==> src/rtl/player_stepper.sv <==
// Maze-player position controller: paced, bounds-checked moves confirmed by a wall query to the maze store.
// Optional PLAYER_WRAP_EN: moves off an edge wrap to the opposite edge instead of bumping.
module player_stepper #(
   parameter int COORD_W  = 10,
   parameter int GRID_W   = 48,
   parameter int GRID_H   = 48,
   parameter int START_X  = 1,
   parameter int START_Y  = 2,
   parameter int TICK_DIV = 5000000
) (
   input  logic               clk,
   input  logic               rst,
   input  logic               en,
   input  logic               home,
   input  logic [3:0]         mov,
   output logic               chk_req,
   output logic [COORD_W-1:0] chk_x,
   output logic [COORD_W-1:0] chk_y,
   input  logic               chk_ack,
   input  logic               chk_wall,
   output logic [COORD_W-1:0] pos_x,
   output logic [COORD_W-1:0] pos_y,
   output logic [COORD_W-1:0] prev_x,
   output logic [COORD_W-1:0] prev_y,
   output logic               moved,
   output logic               bump
);

   localparam int CW1   = COORD_W + 1;
   localparam int CNT_W = $clog2(TICK_DIV);

   localparam logic [CNT_W-1:0]   CNT_MAX  = CNT_W'(TICK_DIV - 1);
   localparam logic [CNT_W-1:0]   CNT_ONE  = CNT_W'(1);
   localparam logic [COORD_W:0]   ONE_C    = CW1'(1);
   localparam logic [COORD_W:0]   GRID_W_C = CW1'(GRID_W);
   localparam logic [COORD_W:0]   GRID_H_C = CW1'(GRID_H);
   localparam logic [COORD_W-1:0] START_XC = COORD_W'(START_X);
   localparam logic [COORD_W-1:0] START_YC = COORD_W'(START_Y);

   typedef enum logic [0:0] {
      ST_IDLE  = 1'b0,
      ST_CHECK = 1'b1
   } state_e;

   state_e             state_q, state_d;
   logic [CNT_W-1:0]   cnt_q, cnt_d;
   logic               tick_s;
   logic               chk_req_q, chk_req_d;
   logic [COORD_W-1:0] chk_x_q, chk_x_d;
   logic [COORD_W-1:0] chk_y_q, chk_y_d;
   logic [COORD_W-1:0] pos_x_q, pos_x_d;
   logic [COORD_W-1:0] pos_y_q, pos_y_d;
   logic [COORD_W-1:0] prev_x_q, prev_x_d;
   logic [COORD_W-1:0] prev_y_q, prev_y_d;
   logic               moved_q, moved_d;
   logic               bump_q, bump_d;
   logic               mov_onehot_s;
   logic               in_range_s;
   logic [COORD_W:0]   raw_x_s, raw_y_s;
   logic [COORD_W:0]   cand_x_s, cand_y_s;

   // Widened by one bit so that stepping below zero lands far outside the grid.
   function automatic logic [COORD_W:0] step_axis(
      input logic [COORD_W-1:0] c,
      input logic               inc,
      input logic               dec
   );
      logic [COORD_W:0] r;
      r = {1'b0, c};
      if (inc) begin
         r = r + ONE_C;
      end else if (dec) begin
         r = r - ONE_C;
      end else begin
         r = {1'b0, c};
      end
      return r;
   endfunction

   // Free-running move-tick divider.
   always_comb begin
      tick_s = (cnt_q == CNT_MAX);
      if (tick_s) begin
         cnt_d = '0;
      end else begin
         cnt_d = cnt_q + CNT_ONE;
      end
   end

   // Candidate target cell for the requested direction.
   always_comb begin
      case (mov)
         4'b0001, 4'b0010, 4'b0100, 4'b1000: mov_onehot_s = 1'b1;
         default:                            mov_onehot_s = 1'b0;
      endcase
      raw_x_s = step_axis(pos_x_q, mov[0], mov[3]);
      raw_y_s = step_axis(pos_y_q, mov[1], mov[2]);
`ifdef PLAYER_WRAP_EN
      if (raw_x_s == GRID_W_C) begin
         cand_x_s = '0;
      end else if (raw_x_s == {CW1{1'b1}}) begin
         cand_x_s = GRID_W_C - ONE_C;
      end else begin
         cand_x_s = raw_x_s;
      end
      if (raw_y_s == GRID_H_C) begin
         cand_y_s = '0;
      end else if (raw_y_s == {CW1{1'b1}}) begin
         cand_y_s = GRID_H_C - ONE_C;
      end else begin
         cand_y_s = raw_y_s;
      end
`else
      cand_x_s = raw_x_s;
      cand_y_s = raw_y_s;
`endif
      in_range_s = (cand_x_s < GRID_W_C) && (cand_y_s < GRID_H_C);
   end

   // Next-state and output logic; home overrides everything except reset.
   always_comb begin
      state_d   = state_q;
      chk_req_d = chk_req_q;
      chk_x_d   = chk_x_q;
      chk_y_d   = chk_y_q;
      pos_x_d   = pos_x_q;
      pos_y_d   = pos_y_q;
      prev_x_d  = prev_x_q;
      prev_y_d  = prev_y_q;
      moved_d   = 1'b0;
      bump_d    = 1'b0;
      if (home) begin
         state_d   = ST_IDLE;
         chk_req_d = 1'b0;
         pos_x_d   = START_XC;
         pos_y_d   = START_YC;
         prev_x_d  = START_XC;
         prev_y_d  = START_YC;
      end else begin
         case (state_q)
            ST_IDLE: begin
               chk_req_d = 1'b0;
               if (tick_s && en && mov_onehot_s) begin
                  if (in_range_s) begin
                     chk_x_d   = cand_x_s[COORD_W-1:0];
                     chk_y_d   = cand_y_s[COORD_W-1:0];
                     chk_req_d = 1'b1;
                     state_d   = ST_CHECK;
                  end else begin
                     bump_d = 1'b1;
                  end
               end else begin
                  state_d = ST_IDLE;
               end
            end
            ST_CHECK: begin
               // Ticks are deliberately ignored here: one outstanding query at a time.
               if (chk_ack) begin
                  chk_req_d = 1'b0;
                  state_d   = ST_IDLE;
                  if (chk_wall) begin
                     bump_d = 1'b1;
                  end else begin
                     prev_x_d = pos_x_q;
                     prev_y_d = pos_y_q;
                     pos_x_d  = chk_x_q;
                     pos_y_d  = chk_y_q;
                     moved_d  = 1'b1;
                  end
               end else begin
                  chk_req_d = 1'b1;
               end
            end
            default: begin
               state_d   = ST_IDLE;
               chk_req_d = 1'b0;
            end
         endcase
      end
   end

   // State and output registers.
   always_ff @(posedge clk or posedge rst) begin
      if (rst) begin
         state_q   <= ST_IDLE;
         cnt_q     <= '0;
         chk_req_q <= 1'b0;
         chk_x_q   <= '0;
         chk_y_q   <= '0;
         pos_x_q   <= START_XC;
         pos_y_q   <= START_YC;
         prev_x_q  <= START_XC;
         prev_y_q  <= START_YC;
         moved_q   <= 1'b0;
         bump_q    <= 1'b0;
      end else begin
         state_q   <= state_d;
         cnt_q     <= cnt_d;
         chk_req_q <= chk_req_d;
         chk_x_q   <= chk_x_d;
         chk_y_q   <= chk_y_d;
         pos_x_q   <= pos_x_d;
         pos_y_q   <= pos_y_d;
         prev_x_q  <= prev_x_d;
         prev_y_q  <= prev_y_d;
         moved_q   <= moved_d;
         bump_q    <= bump_d;
      end
   end

   assign chk_req = chk_req_q;
   assign chk_x   = chk_x_q;
   assign chk_y   = chk_y_q;
   assign pos_x   = pos_x_q;
   assign pos_y   = pos_y_q;
   assign prev_x  = prev_x_q;
   assign prev_y  = prev_y_q;
   assign moved   = moved_q;
   assign bump    = bump_q;

endmodule

==> config.mk <==
export PLATFORM = asap7
export DESIGN_NAME = player_stepper
export DESIGN_NICKNAME = d
export VERILOG_FILES = /design/src/rtl/player_stepper.sv
export SDC_FILE = /design/constraint.sdc
export NUM_CORES = 1
export LEC_CHECK = 0
export BUFFER_PORTS_ARGS = -buffer_cell BUFx2_ASAP7_75t_R
export CAP_MARGIN = 25
export CELL_PAD_IN_SITES_DETAIL_PLACEMENT = 0
export CELL_PAD_IN_SITES_GLOBAL_PLACEMENT = 1
export CORE_MARGIN = 2
export CORE_UTILIZATION = 50
export CORNER = TC
export CTS_CLUSTER_DIAMETER = 50
export CTS_CLUSTER_SIZE = 24
export DETAILED_ROUTE_END_ITERATION = 6
export HOLD_SLACK_MARGIN = 5.0
export PLACE_DENSITY = 0.86
export SYNTH_ARGS = -nofsm -noshare
export SYNTH_HDL_FRONTEND = slang
export SYNTH_SLANG_ARGS = --single-unit
==> constraint.sdc <==
# times in ps, capacitances in fF
create_clock -name clk -period 1160 [get_ports clk]
set_input_delay 232 -clock clk [delete_from_list [all_inputs] [get_ports clk]]
set_output_delay 232 -clock clk [all_outputs]
set_load 1 [all_outputs]
# After elaboration in Yosys (flattened, before gate mapping)
# Cells that the tools add are included.
[op_classes] n_mux=37 add_sub_neg=5 reduce_logical=8 n_bitwise=2 n_eq_ne=6 order_cmp=2
[op_table] cell="10-bit two-way mux" n=16
[op_table] cell="11-bit two-way mux" n=4
[op_table] cell="23-bit by 1-bit adder with 23-bit output, second input constant" n=1
[op_table] cell="23-bit equality test, second input constant" n=1
[op_table] cell="23-bit two-way mux" n=1
[op_table] cell="10-bit by 1-bit adder with 11-bit output, second input constant" n=2
[op_table] cell="11-bit by 6-bit < comparator with 1-bit output, second input constant" n=2
[op_table] cell="10-bit by 1-bit subtractor with 11-bit output, second input constant" n=2
[op_table] cell="1-bit two-way mux" n=14
[op_table] cell="4-bit by 1-bit equality test with 1-bit output, second input constant" n=1
[op_table] cell="4-bit by 2-bit equality test with 1-bit output, second input constant" n=1
[op_table] cell="4-bit by 3-bit equality test with 1-bit output, second input constant" n=1
[op_table] cell="4-bit equality test, second input constant" n=1
[op_table] cell="1-bit case mux with 2 select lines" n=2
[op_table] cell="4-bit AND reduction" n=1
[op_table] cell="2-bit nonzero test" n=2
[op_table] cell="4-bit OR reduction" n=1
[op_table] cell="1-bit logical AND" n=3
[op_table] cell="3-bit AND reduction" n=1
[op_table] cell="2-bit != test, second input constant" n=1
[op_table] cell="1-bit inverter" n=2
[totals] output_inout_bits=63 regBits=86 input_bits=10 wordCells=70

# Logic depth before layout (Yosys ltp)
# Gate-level depths: netlist (run 1).
[depth] ltp_word=9 ltp_mapped=9 depth_no_buf=7

# Worst setup path after synthesis (run 1)
# OpenSTA, ideal clock, no wires.
[synth_path] kind="in2reg" start="input mov[1]" end="register chk_x_q[0], in the netlist chk_x[0]" slack_ps=584.5 t_arrival_ps=556.7 t_required_ps=1141.2 path_buffers=2 path_stages=9 cell_sequence="BUFx2 INVx1 OR4x1 OA211x2 OR5x1 OR5x2 NOR3x1 BUFx3 OA21x2"
[synth_between] elab_chain_cells=5
[synth_lines] element="start: declaration" line_no="15" source="input logic [3:0] mov,"
[synth_lines] element="parallel branches: the longest is 4 deep, another holds 11-bit by 6-bit < comparator with 1-bit output"
[synth_lines] element="4-bit AND reduction (no line) *"
[synth_lines] element="end signal: assignment" line_no="200" source="chk_x_q <= chk_x_d;"
[synth_lines] element="end: declaration" line_no="49" source="logic [COORD_W-1:0] chk_x_q, chk_x_d;"
# Mark *: on every way between the ends.
# A chain may end at the register's enable or synchronous reset.

# Final worst setup path (run 1)
[layout_path] start="input mov[1]" end="register chk_x_q[5], in the netlist chk_x[5]"
# Same word-level chain as after synthesis.

==> results of run 1 <==
## cell families after synthesis
logic type,share of synthesized area
AND/OR/NAND/NOR,0.195
buffers and inverters,0.0879
flip-flops,0.500
AO/OA/AOI/OAI,0.145
XOR/XNOR,0.0713
other,0.000671
## synth_stat cells, drive strengths merged
| master | number | share of area |
|---|---|---|
| OA211 | 1 | 0.0018 |
| DFFASRHQN | 86 | 0.50 |
| NOR2 | 19 | 0.025 |
| AOI221 | 1 | 0.0031 |
| INV | 84 | 0.056 |
| AND4 | 8 | 0.013 |
| OA21 | 16 | 0.025 |
| OR5 | 8 | 0.015 |
| OR4 | 25 | 0.039 |
| OAI21 | 4 | 0.0072 |
| AOI211 | 1 | 0.0027 |
| AND3 | 25 | 0.034 |
| OR3 | 7 | 0.0094 |
| BUF | 25 | 0.032 |
| AND2 | 14 | 0.019 |
| AO33 | 1 | 0.0022 |
| TIEHI | 1 | 0.00067 |
| AND5 | 5 | 0.0089 |
| AO31 | 2 | 0.0072 |
| OA22 | 5 | 0.011 |
| NOR3 | 4 | 0.0098 |
| AO32 | 37 | 0.066 |
| OR2 | 10 | 0.013 |
| XOR2 | 11 | 0.027 |
| NAND3 | 1 | 0.0025 |
| XNOR2 | 18 | 0.044 |
| AO21 | 14 | 0.019 |
| NAND2 | 5 | 0.0067 |
## path summary, 6_finish.rpt
| kind | cells after the start | slack, ps | endpoint |
|---|---|---|---|
| max reg2reg | 7 | 634 | chk_x[5] |
| max | 8 | 545 | chk_x[5] |
| min reg2reg | 1 | 59 | chk_x[7] |
| max in group asynchronous | 3 | 842 | cnt_q[11] |
| min in group asynchronous | 2 | 184 | moved |
| min | 1 | 59 | chk_x[7] |
## through the flow
stage               setup slack, ps  hold slack [ps]   util
finish                          545             59.3  0.611
global route                    539             60.7  0.611
CTS                             550             59.3  0.611
detailed placement              481             58.0  0.594
global placement                488             57.7  0.594
floorplan                       585             55.2      -
## layer usage
metal,GRT usage,vias to the layer above,wire (um)
M4,0.0263,49,132
M2,0.155,2669,526
M3,0.148,281,727
M7,0,-,0
M1,-,1721,-
M5,0.0259,0,51
M6,0,0,0
## report_power, final
| group | switching [mW] | total, mW | internal [mW] |
|---|---|---|---|
| sequential | 0.0000000000000000180 | 0.0516 | 0.0516 |
| combinational | 0.00631 | 0.00759 | 0.00123 |
| clock | 0.0310 | 0.0586 | 0.0276 |
## registers in the layout, indices dropped and copies added, names as in the netlist
signal	cells
chk_req	1
moved	1
chk_y	10
pos_y	10
pos_x	10
bump	1
prev_x	10
cnt_q	23
chk_x	10
prev_y	10
## worst max-delay path: stages
cell and delay, ps:
BUFx2 24, INVx1 33, OR4x1 51, OA211x2 40
OR5x1 48, OR5x2 80, NOR3x1 98, OA21x2 48
## cell type report
type | count | share of cell area
Clock inverter | 3 | 0.00627
Inverter | 84 | 0.0483
Tie cell | 86 | 0.0490
Clock buffer | 13 | 0.0215
Timing Repair Buffer | 73 | 0.0695
Tap cell | 82 | 0.0312
Sequential cell | 86 | 0.425
Multi-Input combinational cell | 242 | 0.350
==> impl_metrics.ini, run 1 <==
[power_and_ir_drop]
cellLeakagePower_nw = 60.2
vdd_drop_max_mv = 0.614
powerDensity_nw_per_um2 = 1530
total_power_uw = 118

[floorplanning]
initial_core_util = 0.519
io_pins = 73
die_area_sq_um = 238
die_h_um = 15.4
core_sq_um = 126
die_width_um = 15.4
num_rows = 41

[detailed_routing]
drtPass1Iterations = 4
route.detailed.drc = 0
vias = 4720
antenna_left = 0
finalWirelength_mm = 1.44
drt_iter0_drc = 179
wl_per_cell_um = 2.15
via_per_inst = 7.06

[synth]
syn_inst = 438
synth_seq_cells = 86
yosysSeqAreaShare = 0.500
syn_area_per_cell_sq_um = 0.149
ys.warnings.count = 1
ys_types = 31
syn_area_sq_um = 65.2

[final_layout]
final_cell_count_no_fill = 669
fillCellCount = 687
antenna_cells = 0
multi_input_area_sq_um = 26.8
final_nets = 592
regArea_sq_um = 32.6
finish.instance_area_sq_um = 76.7
final_cell_mix = DFFASRHQNx1, TIEHIx1, INVx1, BUFx2, AO32x1
syn_to_final_growth_pct = 17.7
layout-drive-gt1-share = 0.288

[cts]
tritoncts = done
h-tree-depth = 3
cts_setup_buffers = 0
numCtsBuffers = 9
cts_hold_buf = 0
path_clk_slew_ps = 26
clock-sinks = 86
post_cts_resize_count = 0
cts_root_buf = BUFx4
clockBufferDepth = 2
clk_latency_ps = 66

[setup_path]
worst-endpoint-arrival_ps = 660
endpoint_kind = flop
startpoint = mov[1]
crit_type = in2reg
worstSetupStartpointType = input pin
path_max_fanout = 21
r2r_start = pos_y[4]
crit_required_ps = 1206

[sta]
fmax_ghz = 1.63
fin_crit_ps = 615
timing.setup.tns_ps = 0
fin_crit_sh = 0.530
fin_skew_ps = 5.29
setup_viol = 0
rsz0062_at_grt = no
worst_pin_slew_ps = 255
finalMaxSlewViolations = 0
maxSlewHeadroom = 0.203
hold_viol_final = 0

[global_route]
grt_max_degree = 55
grt_pass1_wl_mm = 2.25
grt_overflow_total = 0
grt_usage = 0.0727
grt_pass1_vias = 4350

[flow_run]
maxCapViolCount = 0

[hold_path]
hold_path.class = reg2reg
worstHoldStart = chk_x[7]

[placement]
post-dp-hpwl_mm = 1.06
placedCellCount = 653
place_congestion = 0.596
placed_area_sq_um = 74.6
io_buffers = 72

[run_status]
outcome = completed
(Power assumes the default switching activity.)
==> run 2, diff against run 1 <==
Settings changed: CORE_UTILIZATION 50 to 47, PLACE_DENSITY 0.86 to 0.82.
Clock period 1160 ps to 575 ps, I/O delays scaled along.
==> impl_metrics.ini, run 2 (same netlist as run 1, synthesis figures left out) <==
[placement]
post-dp-hpwl_mm = 1.07
placed_area_sq_um = 75.4
io_buffers = 72
place_congestion = 0.575
place_ws_ps = 84.4

[final_layout]
final_util = 0.569
largest_reg_flops = 23
antenna_cells = 0
regMostFlops = cnt_q
final_nets = 599
finish.instance_area_sq_um = 77.3
syn_to_final_growth_pct = 18.6
final_cell_mix = DFFASRHQNx1, TIEHIx1, INVx1, BUFx2, AO32x1
layout-drive-gt1-share = 0.296

[setup_path]
critPathSlowestCell = DFFASRHQNx1
cp_num_buf_inv = 1
path_common_cell = OR4x1
crit_type = reg2reg
worst-endpoint-arrival_ps = 505
cpPeakStageDelay_ps = 90
worstSetupStartpointType = flop
crit_family = simple AND/OR/NAND/NOR gates
crit_required_ps = 624
endpoint_kind = flop
path_cells = OR4x1 -> OR4x1 -> OA211x2 -> OR5x1 -> OR5x2 -> NOR3x1 -> BUFx6f -> OA21x2
path_max_fanout = 16

[flow_run]
maxCapViolCount = 0

[cts]
cts_setup_buffers = 0
path_clk_slew_ps = 28
cts_hold_buf = 0
clock-sinks = 86
cts_root_buf = BUFx4
clockBufferDepth = 2
post_cts_resize_count = 0
numCtsBuffers = 9
tritoncts = done
h-tree-depth = 3
clk_latency_ps = 67

[sta]
worst_pin_slew_ps = 164
finalMaxSlewViolations = 0
fin_crit_sh = 0.793
timing.setup.tns_ps = 0
setup_slack_ps = 119
rsz0062_at_grt = no
maxSlewHeadroom = 0.487
fin_hold_ws_ps = 59.3
fin_skew_ps = 5.43
fin_crit_ps = 456
setup_viol = 0
fmax_ghz = 2.19
hold_viol_final = 0

[floorplanning]
num_rows = 43
die_area_sq_um = 249
die_h_um = 15.8
initial_core_util = 0.479
die_width_um = 15.8
io_pins = 73
core_sq_um = 136

[detailed_routing]
drtPass1Iterations = 4
wl_per_cell_um = 2.12
route.detailed.drc = 0
vias = 4796
via_per_inst = 7.05
antenna_left = 0
drt_iter0_drc = 191
finalWirelength_mm = 1.44

[power_and_ir_drop]
cellLeakagePower_nw = 61.7
powerDensity_nw_per_um2 = 3070
vdd_drop_max_mv = 1.50

[global_route]
grt_overflow_total = 0
grt_pass1_wl_mm = 2.29
grt_pass1_vias = 4347
grt_usage = 0.0712
grt_max_degree = 49

[run_status]
outcome = completed

[hold_path]
hold_path.class = reg2reg
run 2: cell count changes in the layout (fill, tap and decap cells not counted):
cell,before,now
BUFx3,1,7
INVx6,0,1
INVx4,1,0
CKINVDCx5p33,1,0
INVx5,0,1
BUFx6f,0,1
run 2: path summary, 6_finish.rpt:
kind	start	end	slack [ps]	cells after the start
hold reg to reg	chk_x[8]	chk_x[8]	59	1
setup reg to reg	pos_y[4]	chk_x[4]	119	8
max in group asynchronous	rst	chk_y[0]	371	3
setup / recovery	pos_y[4]	chk_x[4]	119	8
hold / removal	chk_x[8]	chk_x[8]	59	1
min in group asynchronous	rst	prev_x[7]	73	2
run 2: per-stage QoR:
stage                     instances  power [mW]
after global routing            680       0.246
after floorplan                 523       0.121
after CTS                       680       0.239
after global placement          664       0.123
final                           680       0.237
after detailed placement        664       0.123
run 2: final cells by class:
class	instances	area, sq um
Sequential cell	86	32.6
Clock inverter	3	0.292
Clock buffer	13	1.65
Tie cell	86	3.76
Multi-Input combinational cell	242	26.8
Timing Repair Buffer	80	6.01
Inverter	84	3.70
Tap cell	86	2.51
Fill cell	735	58.7
run 2: power by group:
part	total, mW	switching (mW)	internal, mW
Combinational	0.0155	0.0127	0.00275
Sequential	0.104	0.0000000000000000356	0.104
Clock	0.118	0.0619	0.0558
Total	0.237	0.0746	0.163
run 2: metal layers:
layer  vias up  GRT usage  routed length (um)
M1        1735          -                   -
M2        2711      0.158                 535
M3         289      0.139                 698
M4          61     0.0257                 140
M5           0     0.0279                  67
M6           0          0                   0
M7           -          0                   0
==> run 3, diff against run 2 <==
Settings changed: ABC_AREA set to 1, CORE_UTILIZATION 47 to 43, PLACE_DENSITY 0.82 to 0.78.
Clock period 575 ps to 410 ps, I/O delays scaled along.
==> impl_metrics.ini, run 3 <==
[setup_path]
startpoint = cnt_q[0]
crit_family = simple AND/OR/NAND/NOR gates
r2r_start = cnt_q[0]
cpPeakStageDelay_ps = 70
worstSetupStartpointType = flop
path_max_fanout = 8
worst-endpoint-arrival_ps = 433
crit_type = reg2reg
endpoint_kind = flop
path_common_cell = NOR2x1
crit_required_ps = 459
critPathSlowestCell = DFFASRHQNx1
path_cells = NOR2x1 -> AND2x2 -> NAND2x1 -> NOR2x1 -> NAND2x1 -> NOR2x1 -> AND3x1 -> NAND3x2 -> NOR2x1 -> XOR2x2
cp_num_buf_inv = 0

[cts]
post_cts_resize_count = 0
cts_setup_buffers = 0
clockBufferDepth = 2
numCtsBuffers = 9
cts_hold_buf = 0
h-tree-depth = 3
clock-sinks = 86
path_clk_slew_ps = 26
clk_latency_ps = 66
tritoncts = done
cts_root_buf = BUFx4

[synth]
synth-main-ff-cell = DFFASRHQNx1
ys_types = 33
synth_seq_cells = 86
syn_inst = 526
ys_top_cells_by_area = DFFASRHQNx1, XOR2x2, AO22x1
async_reset_ff_frac = 1.00
synth_common_cells = INVx1, DFFASRHQNx1, NAND2x1
netlist.area_leader.share = 0.422
synth_area_leader_cell = DFFASRHQNx1
yosysSeqAreaShare = 0.422
syn_area_sq_um = 77.3
ys.warnings.count = 1
synth.most_common_cell = INVx1
syn_area_per_cell_sq_um = 0.147

[hold_path]
worstHoldStart = home
hold_path.class = in2reg

[detailed_routing]
antenna_left = 0
route.detailed.drc = 0
via_per_inst = 6.44
vias = 5064
drtPass1Iterations = 4
drt_iter0_drc = 76
finalWirelength_mm = 1.58
wl_per_cell_um = 2.01

[sta]
maxSlewHeadroom = 0.515
setup_slack_ps = 25.9
rsz0062_at_grt = no
setup_viol = 0
timing.setup.tns_ps = 0
hold_viol_final = 0
fin_crit_sh = 0.937
worst_pin_slew_ps = 155
fmax_ghz = 2.60
fin_skew_ps = 4.27
fin_crit_ps = 384
finalMaxSlewViolations = 0

[final_layout]
antenna_cells = 0
syn_to_final_growth_pct = 15.9
largest_reg_flops = 23
final_common_cell = INVx1
multi_input_area_sq_um = 37.2
regMostFlops = cnt_q
regArea_sq_um = 32.6
final_cell_count_no_fill = 786
layout-drive-gt1-share = 0.291
fillCellCount = 932
final_nets = 693
final_cell_mix = INVx1, DFFASRHQNx1, TIEHIx1, BUFx2, NAND2x1

[flow_run]
maxCapViolCount = 0

[power_and_ir_drop]
vdd_drop_max_mv = 1.45
powerDensity_nw_per_um2 = 3620
cellLeakagePower_nw = 68.1
total_power_uw = 324

[floorplanning]
die_h_um = 17.4
die_width_um = 17.4
io_pins = 73
initial_core_util = 0.438
num_rows = 49
core_sq_um = 176
die_area_sq_um = 303

[global_route]
grt_usage = 0.0647
grt_max_degree = 43
grt_overflow_total = 0
grt_pass1_vias = 4790
grt_pass1_wl_mm = 2.50

[run_status]
outcome = completed

[placement]
io_buffers = 72
placedCellCount = 770
post-dp-hpwl_mm = 1.23
place_congestion = 0.540
place_ws_ps = 14.9
[run 3: changes by cell type after synthesis, moves of 23 or more]
cell / delta
AO22x1: +36
AO32x1: -36
NAND2x1: +35
OR4x1: -25
NAND3x1: +23
XOR2x2: +23
[run 3: layer usage]
layer  global-route usage  vias up  wire length (um)
M3                  0.128      226               763
M4                 0.0212       59               124
M1                      -     1886                 -
M6                      0        0                 0
M7                      0        -                 0
M5                 0.0224        0                63
M2                  0.144     2893               624
[run 3: cell type report]
| class | instances | area share |
|---|---|---|
| Clock buffer | 14 | 0.0181 |
| Inverter | 105 | 0.0551 |
| Tap cell | 98 | 0.0319 |
| Multi-Input combinational cell | 311 | 0.415 |
| Tie cell | 86 | 0.0420 |
| Clock inverter | 2 | 0.00179 |
| Timing Repair Buffer | 84 | 0.0717 |
| Sequential cell | 86 | 0.364 |
[run 3: power by group]
group	switching [mW]	leakage [nW]	internal (mW)
Combinational	0.0220	53.4	0.00647
Clock	0.0843	2.17	0.0728
Sequential	0.00000000000000000848	12.5	0.139
Total	0.106	68.1	0.218
[run 3: stage by stage]
stage	hold slack, ps	utilization	area [sq um]
final	29.7	0.507	89.5
after global routing	24.7	0.507	89.5
after CTS	27.6	0.507	89.5
after detailed placement	53.2	0.497	87.7
after global placement	52.2	0.497	87.7
after floorplan	50.9	-	81.0
[run 3: cell families (layout without fill, tap and decap cells)]
logic type             after synthesis  after routing  synth area share
flip-flops                          86             86             0.422
AO/OA/AOI/OAI                       87             87             0.137
buffers and inverters              128            205            0.0964
other                                1             86          0.000566
AND/OR/NAND/NOR                    189            189             0.271
XOR/XNOR                            35             35            0.0727
[run 3: path summary, 6_finish.rpt]
path,endpoint,cells after the start,slack (ps)
min in group asynchronous,chk_x[6],2,36
worst min-delay path,bump,2,30
worst max-delay path,cnt_q[20],10,26
worst max register to register,cnt_q[20],10,26
worst min register to register,cnt_q[0],0,54
max in group asynchronous,cnt_q[10],3,274
